$ cat src/rtl/capture_sequencer_if.sv
// Bus between the capture sequencer, its trigger/transition source, the sample RAM and the host readout.
// master is the sequencer side; slave is the environment that drives the controls.
interface capture_sequencer_if #(
    parameter int SAMPLE_WIDTH = 8,
    parameter int ADDR_WIDTH   = 10,
    parameter int PACKET_WIDTH = 16
);
    logic                    start;
    logic                    abort;
    logic [ADDR_WIDTH-1:0]   pre_depth;
    logic [ADDR_WIDTH-1:0]   post_depth;
    logic [SAMPLE_WIDTH-1:0] latest_sample;
    logic                    transition;
    logic                    triggered;
    logic                    mem_we;
    logic [ADDR_WIDTH-1:0]   mem_waddr;
    logic [PACKET_WIDTH-1:0] mem_wdata;
    logic                    rd_next;
    logic [ADDR_WIDTH-1:0]   rd_addr;
    logic                    rd_last;
    logic                    idle;
    logic                    running;
    logic                    post_trig;
    logic                    complete;
    logic                    wrapped;
    logic [ADDR_WIDTH-1:0]   trig_addr;

    modport master (
        input  start, abort, pre_depth, post_depth, latest_sample, transition, triggered, rd_next,
        output mem_we, mem_waddr, mem_wdata, rd_addr, rd_last,
        output idle, running, post_trig, complete, wrapped, trig_addr
    );

    modport slave (
        output start, abort, pre_depth, post_depth, latest_sample, transition, triggered, rd_next,
        input  mem_we, mem_waddr, mem_wdata, rd_addr, rd_last,
        input  idle, running, post_trig, complete, wrapped, trig_addr
    );
endinterface

$ cat src/rtl/capture_sequencer.sv
// Sequences one run-length-encoded acquisition into a circular sample RAM, then walks the
// stored packets oldest-first for host readout.
module capture_sequencer #(
    parameter int SAMPLE_WIDTH = 8,
    parameter int ADDR_WIDTH   = 10,
    parameter int PACKET_WIDTH = 16
) (
    input  logic                clk,
    input  logic                reset,
    capture_sequencer_if.master bus
);
    typedef enum logic [1:0] {
        ST_IDLE = 2'd0,
        ST_PRE  = 2'd1,
        ST_POST = 2'd2,
        ST_DONE = 2'd3
    } state_t;

    localparam logic [ADDR_WIDTH-1:0] ADDR_ZERO = {ADDR_WIDTH{1'b0}};
    localparam logic [ADDR_WIDTH-1:0] ADDR_ONE  = {{(ADDR_WIDTH-1){1'b0}}, 1'b1};
    localparam logic [ADDR_WIDTH-1:0] ADDR_MAX  = {ADDR_WIDTH{1'b1}};
    localparam logic [6:0]            RUN_MAX   = 7'd127;

    state_t                  state_r;
    state_t                  state_next_s;
    logic                    start_q_r;
    logic [ADDR_WIDTH-1:0]   wr_ptr_r;
    logic [ADDR_WIDTH-1:0]   pkt_cnt_r;
    logic [ADDR_WIDTH-1:0]   post_cnt_r;
    logic [ADDR_WIDTH-1:0]   trig_addr_r;
    logic [6:0]              run_len_r;
    logic                    wrapped_r;
    logic                    first_r;
    logic                    mem_we_r;
    logic [ADDR_WIDTH-1:0]   mem_waddr_r;
    logic [PACKET_WIDTH-1:0] mem_wdata_r;
    logic [ADDR_WIDTH-1:0]   rd_addr_r;
    logic                    rd_last_r;
    logic                    idle_r;
    logic                    running_r;
    logic                    post_trig_r;
    logic                    complete_r;

    logic                    start_edge_s;
    logic                    write_s;
    logic                    accept_s;
    logic                    enter_pre_s;
    logic                    run_full_s;
    logic                    wrap_s;
    logic [ADDR_WIDTH-1:0]   wr_ptr_inc_s;
    logic [ADDR_WIDTH-1:0]   post_inc_s;
    logic [ADDR_WIDTH-1:0]   rd_start_s;
    logic [ADDR_WIDTH-1:0]   rd_inc_s;
    logic [ADDR_WIDTH-1:0]   last_addr_s;

    assign start_edge_s = bus.start & ~start_q_r;
    assign run_full_s   = (run_len_r == RUN_MAX);
    assign wrap_s       = (wr_ptr_r == ADDR_MAX);
    assign wr_ptr_inc_s = wr_ptr_r + ADDR_ONE;
    assign post_inc_s   = post_cnt_r + ADDR_ONE;
    assign rd_inc_s     = rd_addr_r + ADDR_ONE;
    assign last_addr_s  = wr_ptr_r - ADDR_ONE;
    // DONE is only ever entered on a write, so the oldest packet follows from post-write pointers.
    assign rd_start_s   = (wrapped_r | wrap_s) ? wr_ptr_inc_s : ADDR_ZERO;

    // Next-state decode plus the write/trigger-accept decision for this cycle.
    always_comb begin
        state_next_s = state_r;
        write_s      = 1'b0;
        accept_s     = 1'b0;
        enter_pre_s  = 1'b0;
        if (bus.abort) begin
            state_next_s = ST_IDLE;
        end else begin
            case (state_r)
                ST_IDLE, ST_DONE: begin
                    if (start_edge_s) begin
                        state_next_s = ST_PRE;
                        enter_pre_s  = 1'b1;
                    end else begin
                        state_next_s = state_r;
                    end
                end
                ST_PRE: begin
                    accept_s = bus.triggered & (pkt_cnt_r >= bus.pre_depth);
                    write_s  = first_r | bus.transition | run_full_s | accept_s;
                    if (accept_s) begin
                        state_next_s = (bus.post_depth == ADDR_ZERO) ? ST_DONE : ST_POST;
                    end else begin
                        state_next_s = ST_PRE;
                    end
                end
                ST_POST: begin
                    write_s = bus.transition | run_full_s;
                    // Stop on the requested depth, or before the trigger packet would be overwritten.
                    if (write_s && ((post_inc_s == bus.post_depth) || (wr_ptr_inc_s == trig_addr_r))) begin
                        state_next_s = ST_DONE;
                    end else begin
                        state_next_s = ST_POST;
                    end
                end
                default: begin
                    state_next_s = ST_IDLE;
                end
            endcase
        end
    end

    // State register, write pointer, counters and the registered RAM write port.
    always_ff @(posedge clk) begin
        if (reset) begin
            state_r     <= ST_IDLE;
            start_q_r   <= 1'b0;
            wr_ptr_r    <= ADDR_ZERO;
            pkt_cnt_r   <= ADDR_ZERO;
            post_cnt_r  <= ADDR_ZERO;
            trig_addr_r <= ADDR_ZERO;
            run_len_r   <= 7'd0;
            wrapped_r   <= 1'b0;
            first_r     <= 1'b0;
            mem_we_r    <= 1'b0;
            mem_waddr_r <= ADDR_ZERO;
            mem_wdata_r <= {PACKET_WIDTH{1'b0}};
        end else begin
            state_r   <= state_next_s;
            start_q_r <= bus.start;
            mem_we_r  <= write_s;
            if (write_s) begin
                mem_waddr_r <= wr_ptr_r;
                mem_wdata_r <= {accept_s, run_len_r, bus.latest_sample};
            end
            if (enter_pre_s) begin
                wr_ptr_r  <= ADDR_ZERO;
                pkt_cnt_r <= ADDR_ZERO;
                run_len_r <= 7'd0;
                wrapped_r <= 1'b0;
                first_r   <= 1'b1;
            end else if (write_s) begin
                wr_ptr_r  <= wr_ptr_inc_s;
                wrapped_r <= wrapped_r | wrap_s;
                run_len_r <= 7'd0;
                first_r   <= 1'b0;
                if ((state_r == ST_PRE) && (pkt_cnt_r != ADDR_MAX)) begin
                    pkt_cnt_r <= pkt_cnt_r + ADDR_ONE;
                end
                if (accept_s) begin
                    trig_addr_r <= wr_ptr_r;
                    post_cnt_r  <= ADDR_ZERO;
                end else if (state_r == ST_POST) begin
                    post_cnt_r <= post_inc_s;
                end
            end else if (!bus.abort && ((state_r == ST_PRE) || (state_r == ST_POST))) begin
                run_len_r <= run_len_r + 7'd1;
            end
        end
    end

    // Readout pointer and one-hot state flags, all registered from the next state.
    always_ff @(posedge clk) begin
        if (reset) begin
            rd_addr_r   <= ADDR_ZERO;
            rd_last_r   <= 1'b0;
            idle_r      <= 1'b1;
            running_r   <= 1'b0;
            post_trig_r <= 1'b0;
            complete_r  <= 1'b0;
        end else begin
            idle_r      <= (state_next_s == ST_IDLE);
            running_r   <= (state_next_s == ST_PRE);
            post_trig_r <= (state_next_s == ST_POST);
            complete_r  <= (state_next_s == ST_DONE);
            if (state_next_s != ST_DONE) begin
                rd_addr_r <= ADDR_ZERO;
                rd_last_r <= 1'b0;
            end else if (state_r != ST_DONE) begin
                rd_addr_r <= rd_start_s;
                rd_last_r <= (rd_start_s == wr_ptr_r);
            end else if (bus.rd_next && !rd_last_r) begin
                rd_addr_r <= rd_inc_s;
                rd_last_r <= (rd_inc_s == last_addr_s);
            end
        end
    end

    assign bus.mem_we    = mem_we_r;
    assign bus.mem_waddr = mem_waddr_r;
    assign bus.mem_wdata = mem_wdata_r;
    assign bus.rd_addr   = rd_addr_r;
    assign bus.rd_last   = rd_last_r;
    assign bus.idle      = idle_r;
    assign bus.running   = running_r;
    assign bus.post_trig = post_trig_r;
    assign bus.complete  = complete_r;
    assign bus.wrapped   = wrapped_r;
    assign bus.trig_addr = trig_addr_r;
endmodule

$ cat src/flat_wrapper.sv
// flat-port wrapper written by rule: the top's interface ports become plain ports
module capture_sequencer_flat 
#(
    parameter int SAMPLE_WIDTH = 8,
    parameter int ADDR_WIDTH   = 10,
    parameter int PACKET_WIDTH = 16
)
  (clk, reset, bus_start, bus_abort, bus_pre_depth, bus_post_depth, bus_latest_sample, bus_transition, bus_triggered, bus_rd_next, bus_mem_we, bus_mem_waddr, bus_mem_wdata, bus_rd_addr, bus_rd_last, bus_idle, bus_running, bus_post_trig, bus_complete, bus_wrapped, bus_trig_addr);
  capture_sequencer_if #(.SAMPLE_WIDTH(SAMPLE_WIDTH), .ADDR_WIDTH(ADDR_WIDTH), .PACKET_WIDTH(PACKET_WIDTH)) bus_i ();
  input  logic clk;
  input  logic reset;
  input wire logic [$bits(bus_i.start)-1:0] bus_start;
  input wire logic [$bits(bus_i.abort)-1:0] bus_abort;
  input wire logic [$bits(bus_i.pre_depth)-1:0] bus_pre_depth;
  input wire logic [$bits(bus_i.post_depth)-1:0] bus_post_depth;
  input wire logic [$bits(bus_i.latest_sample)-1:0] bus_latest_sample;
  input wire logic [$bits(bus_i.transition)-1:0] bus_transition;
  input wire logic [$bits(bus_i.triggered)-1:0] bus_triggered;
  input wire logic [$bits(bus_i.rd_next)-1:0] bus_rd_next;
  output wire logic [$bits(bus_i.mem_we)-1:0] bus_mem_we;
  output wire logic [$bits(bus_i.mem_waddr)-1:0] bus_mem_waddr;
  output wire logic [$bits(bus_i.mem_wdata)-1:0] bus_mem_wdata;
  output wire logic [$bits(bus_i.rd_addr)-1:0] bus_rd_addr;
  output wire logic [$bits(bus_i.rd_last)-1:0] bus_rd_last;
  output wire logic [$bits(bus_i.idle)-1:0] bus_idle;
  output wire logic [$bits(bus_i.running)-1:0] bus_running;
  output wire logic [$bits(bus_i.post_trig)-1:0] bus_post_trig;
  output wire logic [$bits(bus_i.complete)-1:0] bus_complete;
  output wire logic [$bits(bus_i.wrapped)-1:0] bus_wrapped;
  output wire logic [$bits(bus_i.trig_addr)-1:0] bus_trig_addr;
  assign bus_i.start = bus_start;
  assign bus_i.abort = bus_abort;
  assign bus_i.pre_depth = bus_pre_depth;
  assign bus_i.post_depth = bus_post_depth;
  assign bus_i.latest_sample = bus_latest_sample;
  assign bus_i.transition = bus_transition;
  assign bus_i.triggered = bus_triggered;
  assign bus_i.rd_next = bus_rd_next;
  assign bus_mem_we = bus_i.mem_we;
  assign bus_mem_waddr = bus_i.mem_waddr;
  assign bus_mem_wdata = bus_i.mem_wdata;
  assign bus_rd_addr = bus_i.rd_addr;
  assign bus_rd_last = bus_i.rd_last;
  assign bus_idle = bus_i.idle;
  assign bus_running = bus_i.running;
  assign bus_post_trig = bus_i.post_trig;
  assign bus_complete = bus_i.complete;
  assign bus_wrapped = bus_i.wrapped;
  assign bus_trig_addr = bus_i.trig_addr;
  capture_sequencer #(.SAMPLE_WIDTH(SAMPLE_WIDTH), .ADDR_WIDTH(ADDR_WIDTH), .PACKET_WIDTH(PACKET_WIDTH)) u_core (.clk(clk), .reset(reset), .bus(bus_i));
endmodule
$ cat config.mk
export PLATFORM = ihp-sg13g2
export DESIGN_NAME = capture_sequencer_flat
export DESIGN_NICKNAME = d
export VERILOG_FILES = /design/src/rtl/capture_sequencer_if.sv /design/src/rtl/capture_sequencer.sv /design/src/flat_wrapper.sv
export SDC_FILE = /design/constraint.sdc
export NUM_CORES = 1
export LEC_CHECK = 0
export BUFFER_PORTS_ARGS = -buffer_cell sg13g2_buf_2
export CAP_MARGIN = 0
export CORE_MARGIN = 18
export CORE_UTILIZATION = 63
export DETAILED_ROUTE_END_ITERATION = 8
export PLACE_DENSITY = 0.88
export SLEW_MARGIN = 20
export SYNTH_ARGS = -nofsm -noshare
export SYNTH_HDL_FRONTEND = slang
export SYNTH_SLANG_ARGS = --single-unit
$ cat constraint.sdc
create_clock -name clk -period 2.7 [get_ports clk]
set_input_delay 0.405 -clock clk [delete_from_list [all_inputs] [get_ports clk]]
set_output_delay 0.405 -clock clk [all_outputs]
set_load 0.005 [all_outputs]
======== Yosys cells after proc, flatten, opt, wreduce, memory -nomap -nowiden ========
Index checks and enable logic that the tools add are counted.
storage, ports and cells
  register bits ........................... 94
  RAM bits ................................ 0
  logic and storage cells ................. 92
  bits in latches ......................... 0
  ROM bits ................................ 0
  memories ................................ 0
  output and inout bits ................... 53
cells by class
  $add $sub $neg .......................... 6
  bitwise logic cells ..................... 9
  reduce and logical (&&, ||, !) cells .... 21
  multipliers ............................. 0
  eq/ne operators ......................... 15
  div/mod/pow operators ................... 0
  shift operators ......................... 0
  $lt $le $gt $ge ......................... 1
  mux-type cells .......................... 22
operator list
  kind                                                                    count
  10-bit two-way mux                                                      5
  10-bit by 1-bit adder with 10-bit output (second input constant)        4
  10-bit equality test                                                    4
  1-bit two-way mux                                                       12
  10-bit equality test (second input constant)                            1
  10-bit greater-or-equal comparator                                      1
  10-bit zero test                                                        1
  10-bit != test (second input constant)                                  1
  10-bit by 1-bit subtractor with 10-bit output (second input constant)   1
  2-bit equality test (second input constant)                             4
  7-bit by 1-bit adder with 7-bit output (second input constant)          1
  7-bit equality test (second input constant)                             1
  2-bit two-way mux                                                       3
  2-bit one-hot mux with 3 select lines                                   1
  3-bit AND reduction                                                     2
  2-bit nonzero test                                                      3
  2-bit OR reduction                                                      3
  1-bit bitwise OR                                                        5
  2-bit by 1-bit equality test with 1-bit output (second input constant)  2
  1-bit logical AND                                                       4
  2-bit zero test                                                         2
  2-bit != test (second input constant)                                   2
  3-bit OR reduction                                                      1
  1-bit bitwise AND                                                       2
  5 further kinds                                                         8

======== Depth between registers and ports, before layout ========
Gate-level depths: netlist (run 1).
  word-level depth ........................ 9
  depth in mapped cells ................... 12

======== Least setup slack after synthesis (run 1) ========
OpenSTA, ideal clock, no wires.
  path kind ............................... input port to flip-flop
  from .................................... input port bus_pre_depth[3]
  to ...................................... register u_core.run_len_r[0]
  data arrival time ....................... 1.515 ns
  library setup time ...................... 0.124 ns
  setup slack ............................. 1.060 ns
  cell stages on the path ................. 11
  buffers on the path ..................... 3
  path through ............................ nand2b_1 a21o_1 nand2_1 nand4_1 buf_1 a221oi_1 nand2b_1 buf_2 buf_2 nand2_1 nor2_1
between the ends
  word-level cells in the longest chain between the ends .. 6
ends and longest elaborated chain
  item                                   RTL line                  text
  start: declaration                     flat_wrapper.sv:14        input wire logic [$bits(bus_i.pre_depth)-1:0] bus_pre_depth;
  10-bit greater-or-equal comparator     capture_sequencer.sv:85   accept_s = bus.triggered & (pkt_cnt_r >= bus.pre_depth);
  1-bit bitwise AND                      capture_sequencer.sv:85
  1-bit bitwise OR                       capture_sequencer.sv:86   write_s = first_r | bus.transition | run_full_s | accept_s;
  1-bit one-hot mux with 2 select lines  capture_sequencer.sv:75   case (state_r)
  1-bit two-way mux                      capture_sequencer.sv:72   if (bus.abort) begin
  3-bit OR reduction (no source line)    -
  end signal: assignment                 capture_sequencer.sv:153  run_len_r <= run_len_r + 7'd1;
  end: declaration                       capture_sequencer.sv:31   logic [6:0] run_len_r;
No other way between the ends.
A chain may end at the register's enable or synchronous reset.

======== Worst setup path in the final report (run 1) ========
  from .................................... register u_core.state_r[0]
  to ...................................... register u_core.pkt_cnt_r[3]
between the ends
  word-level cells in the longest chain between the ends .. 5
  elaborated cells between the ends (all ways) .. 12
ends and longest elaborated chain
  item                                                    RTL line                  text
  start: declaration                                      capture_sequencer.sv:24   state_t state_r;
  start signal: assignment                                capture_sequencer.sv:125  state_r <= state_next_s;
  2-bit equality test or 2-bit zero test (tied branches)  capture_sequencer.sv:75
  2-bit OR reduction                                      capture_sequencer.sv:75
  1-bit two-way mux                                       capture_sequencer.sv:75
  1-bit two-way mux                                       capture_sequencer.sv:72
  2-bit OR reduction (no source line)                     -
  end signal: assignment                                  capture_sequencer.sv:144  pkt_cnt_r <= pkt_cnt_r + ADDR_ONE;
  end: declaration                                        capture_sequencer.sv:28   logic [ADDR_WIDTH-1:0] pkt_cnt_r;
Several ways; a longest one is shown, not always the timed one.

==> results of run 1 <==
-- cell type report --
type,instances,area [sq um],area share
Clock buffer,17,392,0.0324
Sequential cell,94,4600,0.380
Tie cell,94,682,0.0564
Clock inverter,2,10.9,0.000899
Timing Repair Buffer,131,1110,0.0916
Inverter,20,109,0.00899
Multi-Input combinational cell,532,5200,0.429
-- power groups by stage --
stage	Clock [uW]	Combinational, uW	Sequential (uW)
after global routing	876	113	1890
final	805	100	1890
after detailed placement	0	96.0	1910
after global placement	0	92.6	1910
after CTS	817	96.5	1890
after floorplan	0	60.0	1910
-- cell usage after synthesis (2+ instances only) --
library cell and instances:
buf_1 49, buf_8 3, and4_1 8, or4_1 3, nand3_1 25, a21o_1 6, nor3_1 14, inv_1 20
nand2_1 95, and3_1 3, a221oi_1 7, nor2_1 66, a22oi_1 8, buf_2 11, nor4_1 12, o21ai_1 50
nand3b_1 11, mux2_1 8, a21oi_1 78, xnor2_1 31, nand2b_1 24, or3_1 7, nor2b_1 11, or2_1 2
xor2_1 26, nand4_1 12, dfrbpq_1 94, and2_1 19
-- state kept, by name, indices dropped and copies added (netlist names) --
signal	count
u_core.bus.mem_wdata	16
u_core.bus.mem_waddr	10
u_core.bus.rd_addr	10
u_core.bus.trig_addr	10
u_core.pkt_cnt_r	10
u_core.post_cnt_r	10
u_core.wr_ptr_r	10
u_core.run_len_r	7
u_core.state_r	2
u_core.bus.complete	1
u_core.bus.idle	1
u_core.bus.mem_we	1
u_core.bus.post_trig	1
u_core.bus.rd_last	1
u_core.bus.running	1
u_core.bus.wrapped	1
u_core.first_r	1
u_core.start_q_r	1
-- per-stage QoR --
stage	worst slack (ps)	hold slack, ps	cell area, sq um
finish	478	237	12100
global route	318	191	12100
CTS	506	217	12100
detailed placement	370	289	11700
global placement	530	282	11700
floorplan	1060	285	11100
-- kinds of logic (layout without fill, tap and decap cells) --
kind of cell              Yosys count  after routing  synth area share
DFF                                94             94             0.441
and+or+nand+nor                   317            317             0.267
muxes                               8              8            0.0139
other                               1             94          0.000695
xor gates and xnor gates           57             57            0.0792
buffers and inverters              83            170            0.0608
AOI/OAI and AO/OA                 150            150             0.138
-- worst register-to-register path, stage delays in order, from the launching register on --
cell      delay, ps
dfrbpq_1        210
inv_1            80
nor2_1          230
nand3_1         130
a221oi_1        290
nand2_1         160
a221oi_1        510
buf_1           210
nand4_1         140
mux2_1          160
-- routing by layer --
metal	GRT usage	up-vias
Metal1	-	2734
Metal2	0.296	2364
Metal3	0.146	278
Metal4	0.00576	4
Metal5	0	-
-- worst paths after layout --
path	start	end	slack [ps]	cells after the start
hold / removal	bus_latest_sample[7]	u_core.bus.mem_wdata[7]	240	3
setup reg to reg	u_core.state_r[0]	u_core.pkt_cnt_r[3]	480	9
setup / recovery	u_core.state_r[0]	u_core.pkt_cnt_r[3]	480	9
hold reg to reg	u_core.bus.mem_waddr[3]	u_core.bus.mem_waddr[3]	300	2
==> impl_results.md, run 1 <==
- # diodes: 0
- Nets@finish: 925
- # DRC: 0
- Count of different cell masters after synthesis: 35
- Hold WC Path Type: input port to register
- Max-fanout violation count: 1
- Worst Path Required: 2920 ps
- Slew @ Worst Pin: about 570 ps
- Initial antenna violation count: 0
- Clock skew: 6.59 ps
- Cell count after synthesis: 710
- Crit path max fanout: 8
- RePlAce Congestion: 0.514
- Routed wl Metal3: 8.17 mm
- Max stage delay on crit path: 510 ps
- Final setup viols: 0
- Drt via density: 6.04
- Crit. End Element: register
- Mapped cell area: ~10,000 sq um
- Max VDD drop: about 0.0039 V
- Power Density: 231 nW/um^2
- Post-detail-place hpwl: between 15 and 20 mm
- CP most frequent cell: a221oi_1
- CP bufs+invs: 2
- FP Rows: 33
- DR WL/cell: 23.8 microns
- Crit path time final: 2220 ps
- CP Data Arrival Time: 2440 ps
- Total number of vias: 5,380
- Period utilisation layout: 0.823
- Metal2 WL: 11.6 mm
- Final std cells w/o fill: 890
- IO buf count: 87
- Hold_buf cts: 0
- Sequential share of power: 0.676
- CTS Sinks: 94
- Area delta synth->final: 15.9%
- Metal4 WL: 1.41 mm
- Final Total Pwr: 2790 uW
- Slowest-stage cell, CP: a221oi_1
- Number of fill cells: 758
- Most common cell after layout, fill and taps aside: nand2_1
- FMAX: 0.450 GHz
- Final hold vios: 0
- RSZ-0062 raised after global routing: no
- TritonCTS clock tree: built
- Max Root-Sink Buffers: 2
- Tot GR Track Use: 0.107
- Die Wd: between 150 and 200 microns
- Synth Register Bits: 94
- DRT iter0 DRCs: 433
- Slew Limit Fails: 0
- Post-CTS Setup Inserts: 0
- Outcome: finished with violations
- Max-slew headroom: 0.771
- Yosys top cell area share: 0.441
- Drt pass-1 iters: 4
- CTS buffer count: 17
- Sw Pwr: about 420 uW
- Clk root buf: buf_4
- Starting Density: 0.653
- Tap Cells: 0
- Largest net degree at the start of global routing: 17
- Vias in the first global route: 5,256
- Yosys Warn Count: 1
- Layout cell share with drive strength beyond 1: 0.124
- Post-cts resize count: 0
- Cell Int Power: about 2400 uW
- Full die area: 27,100 sq um
- Remaining Overflow, GRT: 0
- Critical path, cell by cell: inv_1 -> nor2_1 -> nand3_1 -> a221oi_1 -> nand2_1 -> a221oi_1 -> buf_1 -> nand4_1 -> mux2_1
- Placed cells: 871
- Synth area leaders: dfrbpq_1, a21oi_1, nand2_1
- Syn_area_per_cell: 14.7 sq um
- Comb power frac: 0.036
- Io pins: 88
- Crit Path Category: register to register
- Number of max-cap violations: 0
- Routed WL: roughly 21 mm
- Top delay family on crit path: compound AO/OA/AOI/OAI gates
- Leading area contributor after synthesis: dfrbpq_1
- Clock power frac: 0.288
- Seq/Total Area, Yosys: 0.441
- Setup TNS: 0 ps
- Final core utilization: 0.757
- Core Area: 16,000 sq um
- Most frequent cells in the layout: nand2_1, dfrbpq_1, tiehi, buf_2, a21oi_1
- Highest Signal Layer: Metal5
- Failing checks: max-fanout violations
- Startpoint types: register
- ANT nets after route: 0
- Clock transition at path regs: 40 ps
- Net Sw Frac: 0.151
- Leakage: about 0.30 uW
- Vert. Die Dim: 165 microns
- Wire length of the first global-routing pass: 33.7 mm
- H-Tree Depth: 4
- Clock latency at the later pin of the worst-skew pair: around 340 ps
- Top_reg_cell synth: dfrbpq_1
No activity file was read; power rests on OpenSTA's default activity.
==> run 2: changes to the inputs <==
ABC_AREA = 1   (was not set)
CORE_UTILIZATION = 52   (was 63)
PLACE_DENSITY = 0.78   (was 0.88)
clock period = 1.8 ns   (was 2.7 ns; I/O delays follow)
==> run 2 against run 1 <==
- the run still ends with max-fanout violations unresolved
- largest power group unchanged
- critical endpoint is now u_core.bus.rd_addr[3]
- final cell count increased by 7.5%
- critical path depth increased by 6
- cell area increased by 1.3%
- area after synthesis decreased by 5.6%
- die area increased by 11%
- critical path type unchanged
==> impl_results.md, run 2 <==
- Core Area: 18,700 sq um
- CP Data Arrival Time: 1900 ps
- Yosys top cell area share: 0.467
- Max VDD drop: 0.00469 V
- Synth area leaders: dfrbpq_1, nand2_1, a21oi_1
- Tap Cells: 0
- DR WL/cell: a little under 20 microns
- Nets@finish: just under 1,000
- Initial antenna violation count: 0
- Drt via density: 5.16
- Placed cells: 925
- Routed WL: between 15 and 20 mm
- Post-detail-place hpwl: 15.0 mm
- Worst Reg-to-Reg Cells: 15
- Full die area: 30,200 sq um
- Tot GR Track Use: 0.0832
- Sequential share of power: 0.671
- Top delay family on crit path: simple AND/OR/NAND/NOR gates
- Worst reg2reg setup slack: about 120 ps
- Io pins: 88
- Cell count after synthesis: 702
- Vert. Die Dim: about 170 microns
- Clock skew: 7.20 ps
- Leakage: 0.456 uW
- Die Wd: about 170 microns
- RePlAce Congestion: 0.510
- Most common cell after layout, fill and taps aside: nand2_1
- Max-slew headroom: 0.865
- # DRC: 0
- Comb power frac: 0.048
- Clk root buf: buf_4
- Max FFs per register: 16
- Final core utilization: 0.657
- Max stage delay on crit path: 210 ps
- Final hold vios: 0
- Layout cell share with drive strength beyond 1: 0.173
- Period utilisation layout: 0.935
- Syn_area_per_cell: 14.0 sq um
- Top_reg_cell synth: dfrbpq_1
- Most frequent cells in the layout: nand2_1, buf_2, tiehi, dfrbpq_1, a21oi_1
- Crit path max fanout: 8
- Clock power frac: 0.280
- Remaining Overflow, GRT: 0
- TritonCTS clock tree: built
- Yosys Warn Count: 1
- Drt pass-1 iters: 4
- Crit path time final: roughly 1700 ps
- Worst Path Required: 2020 ps
- Number of fill cells: 988
- Failing checks: max-fanout violations
- Area of the multi-input gates: 4540 sq um
- Final setup viols: 0
- WHS: 107 ps
- Max Root-Sink Buffers: 2
- Mapped cell area: around 10000 sq um
- Power Density: 347 nW/um^2
- IO buf count: between 80 and 90
- Pre-CTS WS: -98.9 ps
- Crit path depth: 15
- Cell Int Power: 3610 uW
- Setup ws final: ~120 ps
- Largest net degree at the start of global routing: 17
- Wire length of the first global-routing pass: just under 30 mm
- Slew Limit Fails: 0
- CP most frequent cell: nand2_2
- Total number of vias: 4,936
- FP Rows: 36
- Sw Pwr: approximately 650 uW
- Critical path origin: u_core.wr_ptr_r[0]
- Synth Register Bits: 94
- DRT iter0 DRCs: ~220
- CTS buffer count: 17
- # diodes: 0
- Crit. End Element: register
- Worst reg2reg path endpoint: u_core.bus.rd_addr[3]
- Leading area contributor after synthesis: dfrbpq_1
- Register area: about 4600 sq um
- WHS Path Cells: 2
- Slew @ Worst Pin: 338 ps
- Final std cells w/o fill: 957
- Top-count cell post-synth: nand2_1
- Clock latency at the later pin of the worst-skew pair: between 300 and 400 ps
- Clock transition at path regs: 40 ps
- Synth cell count leaders: nand2_1, dfrbpq_1, a21oi_1
- Critical path, cell by cell: nand3_1 -> nor2_2 -> nand4_1 -> nor2_2 -> nand3_1 -> nand2_2 -> nand2b_2 -> nand2_1 -> nand3_1 -> nand2_1 -> nand2_2 -> nand2_2 -> nand2_2 -> buf_4 -> nor2b_2
- Outcome: finished with violations
- CP endpoint: u_core.bus.rd_addr[3]
- ANT nets after route: 0
- CP bufs+invs: 1
- Net Sw Frac: 0.152
- Area delta synth->final: 24.4%
- Count of different cell masters after synthesis: 30
- CTS Sinks: 94
- Max-fanout violation count: 1
- Starting Density: 0.528
- Seq/Total Area, Yosys: 0.467
- Hold_buf cts: 0
- FF-to-FF Start: u_core.wr_ptr_r[0]
- Vias in the first global route: around 4,800
- Number of max-cap violations: 0
- H-Tree Depth: 4
- Startpoint types: register
- Slowest-stage cell, CP: dfrbpq_2
- FMAX: 0.594 GHz
- Crit Path Category: register to register
- Hold WC Path Type: input port to register
## run 2: kinds of logic (layout without fill, tap and decap cells)
kind of cell | after synthesis | in the layout | synth area share
simple gates | 299 | 299 | 0.249
compound gates | 151 | 151 | 0.142
xor+xnor | 45 | 45 | 0.0662
other cells | 1 | 94 | 0.000736
buf+inv | 112 | 274 | 0.0754
flops | 94 | 94 | 0.467
## run 2: cell type report
type | count | share of cell area
inverter | 83 | 0.0371
sequential | 94 | 0.376
timing repair buffer | 172 | 0.128
clock inverter | 2 | 0.000887
clock buffer | 17 | 0.0319
tie | 94 | 0.0556
multi-input combinational | 495 | 0.370
## run 2: layer usage
layer   GRT usage  wire length [microns]
Metal5          0                      5
Metal4    0.00134                    330
Metal3      0.127                   7810
Metal2      0.215                  10500
## run 2: stage by stage
| stage | power (uW) | setup TNS [ps] | area (sq um) |
|---|---|---|---|
| after floorplan | 3010 | 0 | 10500 |
| after global placement | 3080 | 0 | 11700 |
| after detailed placement | 3090 | -388 | 11700 |
| after CTS | 4270 | 0 | 12100 |
| after global routing | 4390 | -52.6 | 12300 |
| final | 4250 | 0 | 12300 |
## run 2: power by group through the flow
stage | Clock, uW | Sequential (uW) | Combinational [uW]
after floorplan | 0 | 2880 | 122
after global placement | 0 | 2890 | 196
after detailed placement | 0 | 2890 | 199
after CTS | 1220 | 2860 | 200
after global routing | 1300 | 2850 | 231
final | 1190 | 2860 | 205
## run 2: worst min-delay path by stage
| stage | startpoint | end | slack [ps] |
|---|---|---|---|
| 5_1_grt | bus_start | u_core.start_q_r | 90 |
| 4_1_cts | bus_start | u_core.start_q_r | 100 |
| 6_report | bus_start | u_core.start_q_r | 110 |
| 3_5_place_dp | u_core.bus.mem_wdata[7] | u_core.bus.mem_wdata[7] | 280 |
| 2_1_floorplan | u_core.bus.mem_waddr[1] | u_core.bus.mem_waddr[1] | 270 |
| 3_3_place_gp | u_core.bus.mem_wdata[7] | u_core.bus.mem_wdata[7] | 270 |
## run 2: what timing repair did
action / 4_1_cts / 5_1_grt
setup buffers: 0 / 13
gates resized for setup: 1 / 19
endpoints found under the setup margin: 3 / 66
pin swaps: 0 / 11
==> run 3: changes to the inputs <==
CORE_ASPECT_RATIO = 0.6   (was not set)
CORE_MARGIN = not set   (was 18)
SETUP_SLACK_MARGIN = 0.4   (was not set)
==> run 3 against run 2 <==
- critical path depth grew 1
- first-iteration DRC count grew 130%
- critical path type unchanged
- register-to-register slack lost 340 ps
- highest routed layer unchanged
- the run ends with max-fanout violations, negative setup slack unresolved
- critical endpoint is now u_core.bus.running
- sequential cell count is the same
==> impl_results.md, run 3 (synthesis results as in run 2) <==
- Layout cell share with drive strength beyond 1: 0.304
- Register area: ~4600 sq um
- Io pins: 88
- H-Tree Depth: 4
- Drt via density: roughly 6
- Hold path start: bus_start
- Vias in the first global route: 5,801
- Crit. End Element: register
- Max-fanout violation count: 1
- Clk root buf: buf_8
- Max VDD drop: 0.0110 V
- Critical path, cell by cell: nand3_1 -> nor2_2 -> nand4_1 -> buf_2 -> nor2_2 -> buf_1 -> xnor2_1 -> xor2_1 -> nand3_1 -> nand2_1 -> nand2_2 -> nand2_2 -> buf_1 -> buf_2 -> nand2_2 -> nor2b_2
- Leakage: 0.362 uW
- DR WL/cell: 26.2 microns
- Clock latency at the later pin of the worst-skew pair: approximately 300 ps
- Tot GR Track Use: 0.110
- Wire length of the first global-routing pass: around 38 mm
- Outcome: finished with violations
- Startpoint types: register
- Hold WC Path Type: input port to register
- Hold_buf cts: 0
- Crit Path Category: register to register
- Power Density: 365 nW/um^2
- Pre-CTS WS: -60.4 ps
- FF-to-FF Start: u_core.wr_ptr_r[0]
- Vert. Die Dim: around 140 microns
- Failing checks: max-fanout violations, negative setup slack
- Post-detail-place hpwl: approximately 17 mm
- WHS: 143 ps
- Max stage delay on crit path: 230 ps
- Final hold vios: 0
- Most frequent cells in the layout: buf_2, tiehi, dfrbpq_1, nand2_1
- CTS Sinks: between 90 and 100
- Routed WL: about 27 mm
- Critical path origin: u_core.wr_ptr_r[0]
- CP most frequent cell: nand2_2
- Period utilisation layout: 1.12
- Max FFs per register: 16
- Tap Cells: 0
- Slew @ Worst Pin: 402 ps
- Crit path time final: 2020 ps
- Clock transition at path regs: 30 ps
- Number of fill cells: 674
- Slew Limit Fails: 0
- ANT nets after route: 0
- Crit path max fanout: 4
- DRT iter0 DRCs: 507
- Initial antenna violation count: 0
- Die Wd: 213 microns
- CTS buffer count: 17
- Largest net degree at the start of global routing: 17
- Starting Density: 0.546
- Final setup viols: 16
- RSZ-0062 raised after global routing: yes
- Worst Path Required: about 2000 ps
- Max-slew headroom: 0.839
- FP Rows: 27
- Final core utilization: 0.799
- # diodes: 0
- Number of max-cap violations: 0
- Clock skew: between 9 and 10 ps
- Area of the multi-input gates: around 5000 sq um
- Remaining Overflow, GRT: 0
- CP bufs+invs: 4
- RePlAce Congestion: 0.495
- FMAX: a little under 0.5 GHz
- Max Root-Sink Buffers: 2
- Total number of vias: around 6,000
- CP Data Arrival Time: 2190 ps
- Core Area: 18,100 sq um
- Design area: 14,400 sq um
- Area delta synth->final: 46.5%
- Slowest-stage cell, CP: dfrbpq_2
- Nets@finish: around 1,000
- Most common cell after layout, fill and taps aside: buf_2
- Top delay family on crit path: simple AND/OR/NAND/NOR gates
- # DRC: 0
- Full die area: 30,100 sq um
- IO buf count: 87
- Drt pass-1 iters: 5
- Setup ws final: -221 ps
- Dpl cell area: about 12,000 sq um
- TritonCTS clock tree: built
## run 3: layout make-up
class / count / area share
clock buffers: 30 / 0.0584
clock inverters: 2 / 0.000753
inverters: 83 / 0.0324
multi-input cells: 495 / 0.345
flip-flops and latches: 94 / 0.320
tie cells: 94 / 0.0472
repair buffers: 215 / 0.197
## run 3: layer usage
layer   share of wire  track usage  wire length, microns  vias to the layer above
Metal1              -            -                     -                     2861
Metal4          0.066      0.00406                  1760                       12
Metal5         0.0026            0                    68                        -
Metal2           0.51        0.274                 13500                     2751
Metal3           0.42        0.174                 11200                      326
## run 3: metrics by stage
stage | setup TNS, ps | power (uW) | instances
5_1_grt | -5000 | 5400 | 1013
4_1_cts | -198 | 5220 | 992
2_1_floorplan | 0 | 3010 | 795
6_report | -2680 | 5270 | 1013
3_3_place_gp | 0 | 3080 | 915
3_5_place_dp | -577 | 3090 | 915
## run 3: final timing paths
check	endpoint	slack [ps]	cells past startpoint
max	u_core.bus.running	-220	16
max reg2reg	u_core.bus.running	-220	16
min reg2reg	u_core.bus.mem_wdata[11]	290	2
min	u_core.start_q_r	140	2
## run 3: what timing repair did
action	in CTS	in global routing
setup endpoints to repair	93	93
gates resized for setup	148	73
setup buffers	45	21
pin swaps	38	26
## run 3: power by group
group	internal, uW	switching (uW)
registers	2850	9.74
clock network	1420	712
logic	122	162
